## src/rtl/mem_arb_pkg.sv

```systemverilog
// Shared types for the mem_arb fetch/data arbiter: FSM state and requester identity.
package mem_arb_pkg;

    typedef enum logic {
        IDLE = 1'b0,
        BUSY = 1'b1
    } state_e;

    typedef enum logic {
        REQ_IF = 1'b0,
        REQ_D  = 1'b1
    } req_id_e;

endpackage

```

## src/rtl/mem_arb_prio.sv

```systemverilog
// Winner selection between fetch and data requesters; data has priority unless the
// optional starve guard (MEM_ARB_STARVE_GUARD_EN) forces a fetch after STARVE_MAX data grants.
module mem_arb_prio
    import mem_arb_pkg::*;
`ifdef MEM_ARB_STARVE_GUARD_EN
#(
    parameter int STARVE_MAX = 4
)
`endif
(
`ifdef MEM_ARB_STARVE_GUARD_EN
    input  logic    clk,
    input  logic    rst_n,
`endif
    input  logic    arb_en,
    input  logic    if_req,
    input  logic    d_req,
    output logic    grant,
    output req_id_e winner
);

    assign grant = arb_en && (if_req || d_req);

`ifdef MEM_ARB_STARVE_GUARD_EN
    localparam int CNT_W = $clog2(STARVE_MAX + 1);

    logic [CNT_W-1:0] starve_cnt_reg;
    logic             starved;

    assign starved = (starve_cnt_reg == CNT_W'(STARVE_MAX));
    assign winner  = (d_req && !(if_req && starved)) ? REQ_D : REQ_IF;

    // Counts only data grants that actually made a waiting fetch wait longer.
    always_ff @(posedge clk or negedge rst_n) begin
        if (!rst_n) begin
            starve_cnt_reg <= '0;
        end else if (!if_req) begin
            starve_cnt_reg <= '0;
        end else if (grant && (winner == REQ_IF)) begin
            starve_cnt_reg <= '0;
        end else if (grant && (winner == REQ_D) && !starved) begin
            starve_cnt_reg <= starve_cnt_reg + 1'b1;
        end
    end
`else
    assign winner = d_req ? REQ_D : REQ_IF;
`endif

endmodule

```

## src/rtl/mem_arb.sv

```systemverilog
// Two-requester arbiter in front of a single-port memory: IDLE/BUSY FSM plus captured command
// and response registers. Optional starve guard enabled by MEM_ARB_STARVE_GUARD_EN.
module mem_arb
    import mem_arb_pkg::*;
#(
    parameter int DW         = 32,
    parameter int AW         = 32,
    parameter int STARVE_MAX = 4
) (
    input  logic          clk,
    input  logic          rst_n,
    input  logic          if_req,
    input  logic [AW-1:0] if_addr,
    output logic          if_gnt,
    output logic          if_rvalid,
    output logic [DW-1:0] if_rdata,
    input  logic          d_req,
    input  logic          d_we,
    input  logic [AW-1:0] d_addr,
    input  logic [DW-1:0] d_wdata,
    output logic          d_gnt,
    output logic          d_rvalid,
    output logic [DW-1:0] d_rdata,
    output logic [AW-1:0] m_addr,
    output logic [DW-1:0] m_wdata,
    output logic          m_rd,
    output logic          m_wr,
    input  logic [DW-1:0] m_rdata,
    input  logic          m_ready,
    output logic          busy
);

    if (STARVE_MAX < 1) begin : g_starve_max_check
        $error("mem_arb: STARVE_MAX must be at least 1");
    end

    state_e        state_reg;
    req_id_e       id_reg;
    logic          we_reg;
    logic [AW-1:0] addr_reg;
    logic [DW-1:0] wdata_reg;
    logic          if_rvalid_reg;
    logic          d_rvalid_reg;
    logic [DW-1:0] if_rdata_reg;
    logic [DW-1:0] d_rdata_reg;

    logic          grant;
    req_id_e       winner;

`ifdef MEM_ARB_STARVE_GUARD_EN
    mem_arb_prio #(
        .STARVE_MAX (STARVE_MAX)
    ) u_prio (
        .clk    (clk),
        .rst_n  (rst_n),
`else
    mem_arb_prio u_prio (
`endif
        .arb_en (state_reg == IDLE),
        .if_req (if_req),
        .d_req  (d_req),
        .grant  (grant),
        .winner (winner)
    );

    assign if_gnt    = grant && (winner == REQ_IF);
    assign d_gnt     = grant && (winner == REQ_D);
    assign busy      = (state_reg == BUSY);
    assign m_rd      = busy && !we_reg;
    assign m_wr      = busy && we_reg;
    assign m_addr    = addr_reg;
    assign m_wdata   = wdata_reg;
    assign if_rvalid = if_rvalid_reg;
    assign d_rvalid  = d_rvalid_reg;
    assign if_rdata  = if_rdata_reg;
    assign d_rdata   = d_rdata_reg;

    always_ff @(posedge clk or negedge rst_n) begin
        if (!rst_n) begin
            state_reg     <= IDLE;
            id_reg        <= REQ_IF;
            we_reg        <= 1'b0;
            addr_reg      <= '0;
            wdata_reg     <= '0;
            if_rvalid_reg <= 1'b0;
            d_rvalid_reg  <= 1'b0;
            if_rdata_reg  <= '0;
            d_rdata_reg   <= '0;
        end else begin
            if_rvalid_reg <= 1'b0;
            d_rvalid_reg  <= 1'b0;
            case (state_reg)
                IDLE: begin
                    if (grant) begin
                        state_reg <= BUSY;
                        id_reg    <= winner;
                        if (winner == REQ_D) begin
                            addr_reg  <= d_addr;
                            wdata_reg <= d_wdata;
                            we_reg    <= d_we;
                        end else begin
                            addr_reg  <= if_addr;
                            wdata_reg <= '0;
                            we_reg    <= 1'b0;
                        end
                    end
                end
                BUSY: begin
                    // Response goes out the cycle after m_ready, as the arbiter is already back in IDLE.
                    if (m_ready) begin
                        state_reg <= IDLE;
                        if (id_reg == REQ_IF) begin
                            if_rvalid_reg <= 1'b1;
                            if_rdata_reg  <= m_rdata;
                        end else begin
                            d_rvalid_reg <= 1'b1;
                            if (!we_reg) begin
                                d_rdata_reg <= m_rdata;
                            end
                        end
                    end
                end
                default: state_reg <= IDLE;
            endcase
        end
    end

endmodule

```

## config.mk

```make
export PLATFORM = ihp-sg13g2
export DESIGN_NAME = mem_arb
export DESIGN_NICKNAME = d
export VERILOG_FILES = /design/src/rtl/mem_arb_pkg.sv /design/src/rtl/mem_arb_prio.sv /design/src/rtl/mem_arb.sv
export SDC_FILE = /design/constraint.sdc
export NUM_CORES = 1
export LEC_CHECK = 0
export BUFFER_PORTS_ARGS = -buffer_cell sg13g2_buf_2
export CORE_MARGIN = 18
export CORE_UTILIZATION = 44
export CTS_CLUSTER_SIZE = 6
export DETAILED_ROUTE_END_ITERATION = 7
export GPL_TIMING_DRIVEN = 0
export PLACE_DENSITY = 0.77
export SKIP_LAST_GASP = 1
export SLEW_MARGIN = 20
export SYNTH_ARGS = -nofsm -noshare
export SYNTH_HDL_FRONTEND = slang
export SYNTH_SLANG_ARGS = --single-unit
```

## constraint.sdc

```tcl
create_clock -name clk -period 0.9 [get_ports clk]
set_input_delay 0.09 -clock clk [delete_from_list [all_inputs] [get_ports clk]]
set_output_delay 0.09 -clock clk [all_outputs]
set_load 0.005 [all_outputs]
```

==> impl_metrics.csv, run 1 <==
group,metric,value,unit
power,p_per_area,1280,mW/mm²
layout,multi_input_area,0.00319,mm²
layout,final_nets,1139,
layout,fin_area,0.0184,mm²
detailed_routing,drc,0,
logic_synthesis,synthSimpleGateAreaFrac,0.0855,
timing,setup_slack,-230,ps
detailed_routing,dr_wl_metal4,2300,µm
clock_tree,htree_levels,5,
worst_setup_path,path_max_fanout,5,
logic_synthesis,syn-num-nets,609,
timing,min_period_over_period,1.26,
power,p_leak,556,nW
floorplanning,nWellTaps,0,
logic_synthesis,netlist_top_cells_area,"dfrbpq_1 (63%), mux2_1 (11%), a22oi_1 (6.8%)",
worst_setup_path,worst_path_most_repeated_cell,"buf_16",
worst_setup_path,r2r_setup_slack,-220,ps
timing,fmax,885,MHz
run,maxCapViolCount,0,
detailed_routing,metal3_length,14000,µm
timing,setup_viol,125,
worst_setup_path,setup.worst_path.class,"flip-flop to output port",
logic_synthesis,synth_cell_types,18,
power,vdd_ir_drop_max,15.1,mV
worst_hold_path,hp-class,"primary input to flip-flop",
logic_synthesis,synth_comb_area_leader,"multiplexers",
timing,worst_pin_slew,278,ps
logic_synthesis,ys_ff_latch,133,
timing,period_needed,1130,ps
layout,syn_to_final_growth,78.2,%
worst_setup_path,ff2ff_path_depth,8,
worst_setup_path,slowest_stage,"dfrbpq_2",
grt,grtUsageTotal,0.127,
grt,grt_pass1_vias,6135,
placed_design,place_congestion,0.596,
layout,regArea,0.00652,mm²
logic_synthesis,synth.top_cell.area_share,0.633,
floorplanning,die_area,0.0357,mm²
status,violations,"max-fanout violations, negative setup slack",
clock_tree,cts.sinks,133,
timing,slew_headroom,0.889,
clock_tree,worstSkewPairLatency,370,ps
detailed_routing,viasPerCell,5.97,
worst_hold_path,holdPathStages,3,
logic_synthesis,syn_inst,475,
logic_synthesis,synth_most_common_cell,"dfrbpq_1",
logic_synthesis,ys_warn_count,1,
logic_synthesis,synth_common_cells,"dfrbpq_1 (133), nand2_1 (66), a22oi_1 (65)",
detailed_routing,via_count,6019,
floorplanning,core,0.0231,mm²
placed_design,place_area,0.0131,mm²
floorplanning,initial_utilization,0.446,
detailed_routing,wl,35500,µm
grt,antenna_found_initial,0,
worst_setup_path,cp.arrival,1040,ps
timing,holdWs,22.4,ps
timing,drv_fanout,1,
layout,antenna_cells,0,
placed_design,dpl.hpwl,21800,µm
timing,hold_viol_final,0,
layout,layout-drive-gt1-share,0.421,
detailed_routing,postRouteAntennaNets,0,
logic_synthesis,synth.avg_cell_area,21.7,µm²
logic_synthesis,synth-xor-area-share,0,
logic_synthesis,muxShareOfSynthArea,0.113,
detailed_routing,wl_per_cell,35.2,µm
floorplanning,rows,40,
clock_tree,cts_tree,"done",
clock_tree,cts-buffers-inserted,49,
status,outcome,"finished, violations left",
detailed_routing,drtIter0Drc,454,
floorplanning,die-width,189,µm
detailed_routing,drt-pass1-iter-count,7,
worst_setup_path,critPathRequiredTime,810,ps
power,power,23.5,mW
logic_synthesis,synthFlopType,"dfrbpq_1",
worst_setup_path,max_stage_delay,200,ps
timing,slew_viol_final,0,
detailed_routing,wl_metal2,19100,µm
grt,grt_pass1_wl,50400,µm
layout,final_cells,1009,
placed_design,port_buffers,268,
placed_design,dp.cells,797,
logic_synthesis,yosysSeqAreaShare,0.633,
timing,skew,7.68,ps
worst_setup_path,cp-end-kind,"output port",
clock_tree,clockBufferDepth,3,
layout,n_fill_cell,709,
worst_setup_path,start_kind,"flip-flop",
grt,grt-ovfl-total,0,
logic_synthesis,syn-cell-area,0.0103,mm²
layout,postLayoutCoreUtil,0.795,
floorplanning,die_h,189,µm
floorplanning,ios,269,
clock_tree,clkTransAtPathRegs,20,ps
clock_tree,root_buffer,"buf_8",
worst_setup_path,path_cells,"buf_16 > nor2b_2 > buf_8 > buf_16 > buf_16 > buf_8",
timing,rsz0062_at_grt,"true",
logic_synthesis,synth_area_leader_cell,"dfrbpq_1",
logic_synthesis,synth_compound_area_frac,0.0988,
grt,grt_max_degree,17,
==> critical path: cells and delay by family (launching register included) <==
kind,cells,cell delay (ps)
buf+inv,5,380
flops,1,200
simple gates,1,90
==> layer usage <==
layer,GRT usage,vias up,part of all wire
Metal1,-,2825,-
Metal2,0.340,2878,0.54
Metal3,0.179,314,0.40
Metal4,0.0100,2,0.065
Metal5,0,-,0.00037
==> logic make-up after synthesis <==
kind of cell           count (synthesis)
AND/OR/NAND/NOR                      110
buffers and inverters                 69
multiplexers                          64
flip-flops                           133
AO/OA/AOI/OAI                         99
==> power breakdown <==
group | switching, mW | total (mW) | internal, mW
clock | 2.22 | 7.51 | 5.29
combinational | 1.84 | 4.77 | 2.94
sequential | 0.801 | 11.2 | 10.4
total | 4.86 | 23.5 | 18.6
==> path summary, 6_finish.rpt <==
path                              from           end
max in group asynchronous        rst_n  if_rdata[25]
max reg2reg                       busy   d_rdata[23]
min in group asynchronous        rst_n    m_addr[30]
min reg2reg                m_wdata[12]   m_wdata[12]
max                               busy         d_gnt
min                             if_req        id_reg
==> stage by stage <==
step	TNS, ps	setup slack [ps]
3_3_place_gp	-129030	-985
6_report	-16190	-230
4_1_cts	-14380	-270
5_1_grt	-21520	-287
3_5_place_dp	-51990	-551
2_1_floorplan	-451	-15.0
==> layout by cell type, fill, tap and decap left out, types with 2 or more instances in the layout <==
cell,synthesis,layout
buf_2,13,283
dfrbpq_1,133,132
dlygate4sd3_1,0,122
a22oi_1,65,65
mux2_1,64,64
buf_1,10,56
buf_16,3,50
buf_8,9,48
inv_1,34,39
nand2_1,66,36
nor2b_1,35,33
o21ai_1,33,33
nand2_2,0,30
buf_4,0,5
nor2_2,1,3
nor2b_2,0,2
and2_2,1,2
==> timing repair <==
| action | CTS | global route |
|---|---|---|
| setup buffers | 35 | 12 |
| hold buffers | 122 | 0 |
| endpoints found under the setup margin | 134 | 135 |
| pin swaps | 27 | 26 |
| resized for setup | 140 | 53 |
| hold endpoints to repair | 131 | 0 |
==> layout make-up <==
type	instances	share of cell area
Multi-Input combinational cell	273	0.174
Timing Repair Buffer	484	0.337
Inverter	34	0.0101
Clock buffer	50	0.0823
Buffer	30	0.0404
Sequential cell	133	0.355
Clock inverter	5	0.00148
(Power assumes the default switching activity.)
==> run 2: changes to the inputs <==
BUFFER_PORTS_ARGS = not set   (was -buffer_cell sg13g2_buf_2)
CORE_UTILIZATION = 45   (was 44)
DONT_BUFFER_PORTS = 1   (was not set)
PLACE_DENSITY = 0.64   (was 0.77)
==> run 2 against run 1 <==
Total power is 6.6% lower; first-iteration DRC count is 20% lower; sequential power is 4% higher; the flow finishes with violations (negative hold slack, max-fanout violations, negative setup slack); utilization is 8.2 points lower; worst hold slack worse by 180 ps.
==> impl_metrics.csv, run 2 (synthesis gave the netlist of run 1 again) <==
group,metric,value,unit
worst_setup_path,slowest_stage,"dfrbpq_2",
worst_setup_path,cp.arrival,1430,ps
floorplanning,core,0.0222,mm²
clock_tree,worstSkewPairLatency,370,ps
worst_setup_path,cp-end-kind,"flip-flop",
worst_setup_path,rr_startpoint,"busy",
worst_setup_path,path_depth,9,
run,maxCapViolCount,0,
grt,antenna_found_initial,0,
detailed_routing,wl_metal2,16400,µm
worst_setup_path,ff2ff_path_depth,9,
layout,final_cells,720,
power,vdd_ir_drop_max,56.5,mV
timing,setup_slack,-294,ps
worst_setup_path,start_kind,"flip-flop",
layout,mostFrequentLayoutCell,"dfrbpq_1",
grt,grtUsageTotal,0.106,
worst_setup_path,r2r-end,"d_rdata[28]",
floorplanning,die_h,187,µm
worst_hold_path,hp-class,"primary input to async pin",
detailed_routing,viasPerCell,6.67,
floorplanning,nWellTaps,0,
layout,multi_input_area,0.00314,mm²
placed_design,place_congestion,0.614,
grt,grt-ovfl-total,0,
layout,postLayoutCoreUtil,0.713,
clock_tree,cts.sinks,133,
worst_setup_path,crit_family,"buffers and inverters",
detailed_routing,postRouteAntennaNets,0,
timing,period_needed,1190,ps
worst_setup_path,path_max_fanout,8,
worst_setup_path,critPathRequiredTime,1140,ps
timing,setup_viol,132,
clock_tree,htree_levels,5,
detailed_routing,wl,30200,µm
detailed_routing,drtIter0Drc,365,
timing,drv_fanout,1,
power,power,21.9,mW
timing,slew_viol_final,0,
power,p_leak,615,nW
detailed_routing,dr_wl_metal4,1490,µm
worst_setup_path,r2r_setup_slack,-290,ps
grt,grt_max_degree,134,
detailed_routing,metal3_length,12200,µm
layout,syn_to_final_growth,53.9,%
timing,min_period_over_period,1.33,
placed_design,dpl.hpwl,18500,µm
worst_setup_path,path_cells,"buf_8 > buf_1 > and3_2 > and2_2 > buf_8 > buf_8 > buf_16 > buf_16 > mux2_1",
timing,rsz0062_at_grt,"true",
clock_tree,root_buffer,"buf_8",
layout,n_fill_cell,810,
worst_setup_path,worst_path_most_repeated_cell,"buf_8",
floorplanning,die-width,187,µm
floorplanning,die_area,0.0351,mm²
timing,skew,13.8,ps
clock_tree,cts-buffers-inserted,49,
clock_tree,clkTransAtPathRegs,30,ps
timing,holdWs,-161,ps
grt,grt_pass1_vias,4854,
power,p_per_area,1380,mW/mm²
floorplanning,ios,269,
placed_design,dp.cells,505,
layout,final_cell_mix,"dfrbpq_1 (132), dlygate4sd3_1 (130), a22oi_1 (65)",
grt,grt_pass1_wl,41200,µm
detailed_routing,drc,0,
status,outcome,"finished, violations left",
worst_setup_path,cp_num_buf_inv,6,
timing,slew_headroom,0.925,
floorplanning,rows,39,
layout,antenna_cells,0,
placed_design,dp_slack,-628,ps
worst_setup_path,setup.worst_path.class,"flip-flop to flip-flop",
detailed_routing,wl_per_cell,41.9,µm
detailed_routing,drt-pass1-iter-count,4,
timing,hold_viol_final,135,
worst_setup_path,max_stage_delay,210,ps
layout,regArea,0.00652,mm²
layout,final_nets,850,
timing,worst_pin_slew,187,ps
placed_design,port_buffers,0,
clock_tree,clockBufferDepth,3,
clock_tree,cts_tree,"done",
detailed_routing,via_count,4803,
timing,fmax,838,MHz
status,violations,"negative hold slack, max-fanout violations, negative setup slack",
floorplanning,initial_utilization,0.464,
layout,layout-drive-gt1-share,0.203,
## run 2: worst reg2reg max path, stage delays in order (launching register included)
cell and delay [ps]:
dfrbpq_2 210, buf_8 90, buf_1 70, and3_2 140, and2_2 110, buf_8 80, buf_8 70, buf_16 70
buf_16 70, mux2_1 180
## run 2: area by class of cell
type,count,area share
buffer,32,0.0506
clock buffer,50,0.0954
clock inverter,5,0.00172
inverter,34,0.0117
multi-input combinational,273,0.198
sequential,133,0.411
timing repair buffer,193,0.231
## run 2: how the worst max path moves through the flow
stage          slack (ps)     endpoint  from
3_3_place_gp         -100  d_rdata[28]  busy
5_1_grt              -330        d_gnt  busy
4_1_cts              -330        d_gnt  busy
2_1_floorplan         -20  d_rdata[10]  busy
6_report             -290  d_rdata[28]  busy
3_5_place_dp         -630  m_wdata[29]  busy
## run 2: routing by layer
layer	GRT usage	up-vias	part of all wire
Metal5	0	-	0.0017
Metal4	0.00605	8	0.049
Metal3	0.157	187	0.40
Metal2	0.274	2370	0.54
Metal1	-	2238	-
## run 2: timing repair
item	CTS	global route
setup buffers	21	14
pin swaps	3	35
hold buffers	117	13
resized for setup	83	84
endpoints found under the setup margin	134	133
hold endpoints to repair	266	124
## run 2: report_power, final
| group | switching, mW | internal [mW] |
|---|---|---|
| logic | 0.931 | 1.93 |
| registers | 1.17 | 10.4 |
| clock network | 2.20 | 5.29 |
| total | 4.30 | 17.6 |
## run 2: stage by stage
| stage | area [µm²] | setup TNS (ps) |
|---|---|---|
| detailed placement | 10500 | -49010 |
| global route | 15900 | -26590 |
| global placement | 10300 | -5080 |
| floorplan | 10300 | -451 |
| CTS | 14800 | -21470 |
| finish | 15900 | -23050 |
==> run 3: changes to the inputs <==
==> constraint.sdc (replaced) <==
create_clock -name clk -period 0.9 [get_ports clk]
set_input_delay 0.225 -clock clk [delete_from_list [all_inputs] [get_ports clk]]
set_output_delay 0.225 -clock clk [all_outputs]
set_load 0.005 [all_outputs]
==> run 3 against run 2 <==
The run still ends with negative hold slack, max-fanout violations, negative setup slack unresolved; critical path depth is 2 lower; utilization decreased by 2.6 points; total power is 0.87% lower; clock power about the same; worst hold slack gained 140 ps; clock-buffer cell count unchanged; cell count fell by 4.3%; critical endpoint is now d_gnt; largest power group unchanged.
==> impl_metrics.csv, run 3 (synthesis gave the netlist of run 1 again) <==
group,metric,value,unit
worst_setup_path,r2r_setup_slack,-370,ps
grt,grtUsageTotal,0.101,
grt,grt_pass1_wl,39400,µm
detailed_routing,drc,0,
timing,drv_fanout,1,
timing,skew,14.2,ps
power,pwr-share-comb,0.125,
worst_setup_path,r2r-end,"d_rdata[10]",
clock_tree,root_buffer,"buf_8",
timing,setup_tns,-26600,ps
grt,grt_pass1_vias,4701,
placed_design,port_buffers,0,
layout,layout-drive-gt1-share,0.213,
placed_design,place_congestion,0.614,
floorplanning,rows,39,
detailed_routing,drt-pass1-iter-count,4,
worst_setup_path,ff2ff_path_depth,10,
worst_setup_path,cp-end-kind,"output port",
detailed_routing,wl,27400,µm
layout,final_cell_mix,"dfrbpq_1 (132), dlygate4sd3_1 (96), buf_8 (68)",
floorplanning,ios,269,
timing,rsz0062_at_grt,"true",
detailed_routing,via_count,4534,
layout,antenna_cells,0,
timing,hold_viol_final,34,
placed_design,dpl.hpwl,18500,µm
worst_setup_path,cp.arrival,1100,ps
grt,grt_max_degree,134,
worst_setup_path,path_max_fanout,8,
clock_tree,clockBufferDepth,3,
timing,setup_slack,-428,ps
clock_tree,cts-buffers-inserted,49,
run,maxCapViolCount,0,
worst_setup_path,rr_startpoint,"busy",
detailed_routing,wl_per_cell,39.8,µm
clock_tree,htree_levels,5,
status,violations,"negative hold slack, max-fanout violations, negative setup slack",
floorplanning,core,0.0222,mm²
power,p_int,17.6,mW
layout,final_nets,819,
power,sw_frac_of_total,0.192,
grt,antenna_found_initial,0,
timing,min_period_over_period,1.48,
worst_setup_path,start_kind,"flip-flop",
timing,worst_pin_slew,200,ps
floorplanning,die_h,187,µm
timing,setup_viol,134,
clock_tree,cts_tree,"done",
timing,slew_headroom,0.920,
worst_hold_path,hp-class,"primary input to async pin",
status,outcome,"finished, violations left",
power,seqPwrFrac,0.531,
power,p_leak,633,nW
worst_setup_path,setup.worst_path.class,"flip-flop to output port",
clock_tree,cts.sinks,133,
timing,fmax,753,MHz
power,clockPowerShare,0.344,
floorplanning,nWellTaps,0,
clock_tree,clkTransAtPathRegs,20,ps
timing,slew_viol_final,0,
layout,syn_to_final_growth,48.4,%
detailed_routing,postRouteAntennaNets,0,
power,vdd_ir_drop_max,38.6,mV
detailed_routing,viasPerCell,6.58,
power,p_per_area,1420,mW/mm²
clock_tree,worstSkewPairLatency,370,ps
layout,mostFrequentLayoutCell,"dfrbpq_1",
power,switching_power,4.18,mW
grt,grt-ovfl-total,0,
floorplanning,initial_utilization,0.464,
timing,period_needed,1330,ps
floorplanning,die-width,187,µm
worst_setup_path,critPathRequiredTime,670,ps
floorplanning,die_area,0.0351,mm²
timing,holdWs,-18.1,ps
detailed_routing,drtIter0Drc,329,
run 3: cell count changes in the layout (fill, tap and decap cells not counted), sizes merged:
cell / delta
dlygate4sd3: -34
buf: +3
run 3: worst max path at each step:
stage / slack (ps) / from / end
after CTS: -460 / busy / d_gnt
after global routing: -470 / busy / d_gnt
after detailed placement: -630 / busy / m_wdata[29]
after floorplan: -20 / busy / d_rdata[10]
final: -430 / busy / d_gnt
after global placement: -100 / busy / d_rdata[28]
run 3: worst max-delay path, cell delays in order, from the launching register on:
cell and delay [ps]:
dfrbpq_2 200, buf_8 80, buf_16 70, nor2b_2 90
buf_8 110, buf_16 70, buf_16 60, buf_16 60
run 3: final cells by class:
type	instances	area, µm²
Clock inverter	5	27.2
Multi-Input combinational cell	273	3130
Sequential cell	133	6520
Fill cell	872	6940
Timing Repair Buffer	161	3060
Buffer	33	851
Clock buffer	50	1510
Inverter	34	185
run 3: stage by stage:
stage	utilization	cells	cell area, µm²	total power [mW]	setup slack, ps
global placement	0.464	475	10300	13.2	-101
global route	0.688	689	15300	22.5	-474
CTS	0.640	670	14200	21.3	-463
detailed placement	0.473	505	10500	13.3	-628
floorplan	-	475	10300	12.5	-15.0
finish	0.688	689	15300	21.8	-428
run 3: metal layers:
metal,vias up,global-route usage,wire length [µm],share of wire
Metal1,2171,-,-,-
Metal2,2219,0.262,14800,0.54
Metal3,144,0.154,11700,0.43
Metal4,0,0.000756,911,0.033
Metal5,-,0,0,0
run 3: what timing repair did:
action                                 in CTS  in global routing
gates resized for setup                    66                103
hold buffers                               95                  1
setup endpoints to repair                 134                133
setup buffers                              15                 22
pin swaps                                   2                 34
endpoints found under the hold margin     127                  4
run 3: power by group through the flow:
stage / clock (mW) / combinational (mW) / sequential, mW
after floorplan: 0 / 1.44 / 11.0
after global placement: 0 / 1.60 / 11.6
after detailed placement: 0 / 1.73 / 11.6
after CTS: 7.48 / 2.25 / 11.6
after global routing: 7.84 / 2.91 / 11.7
final: 7.48 / 2.72 / 11.6
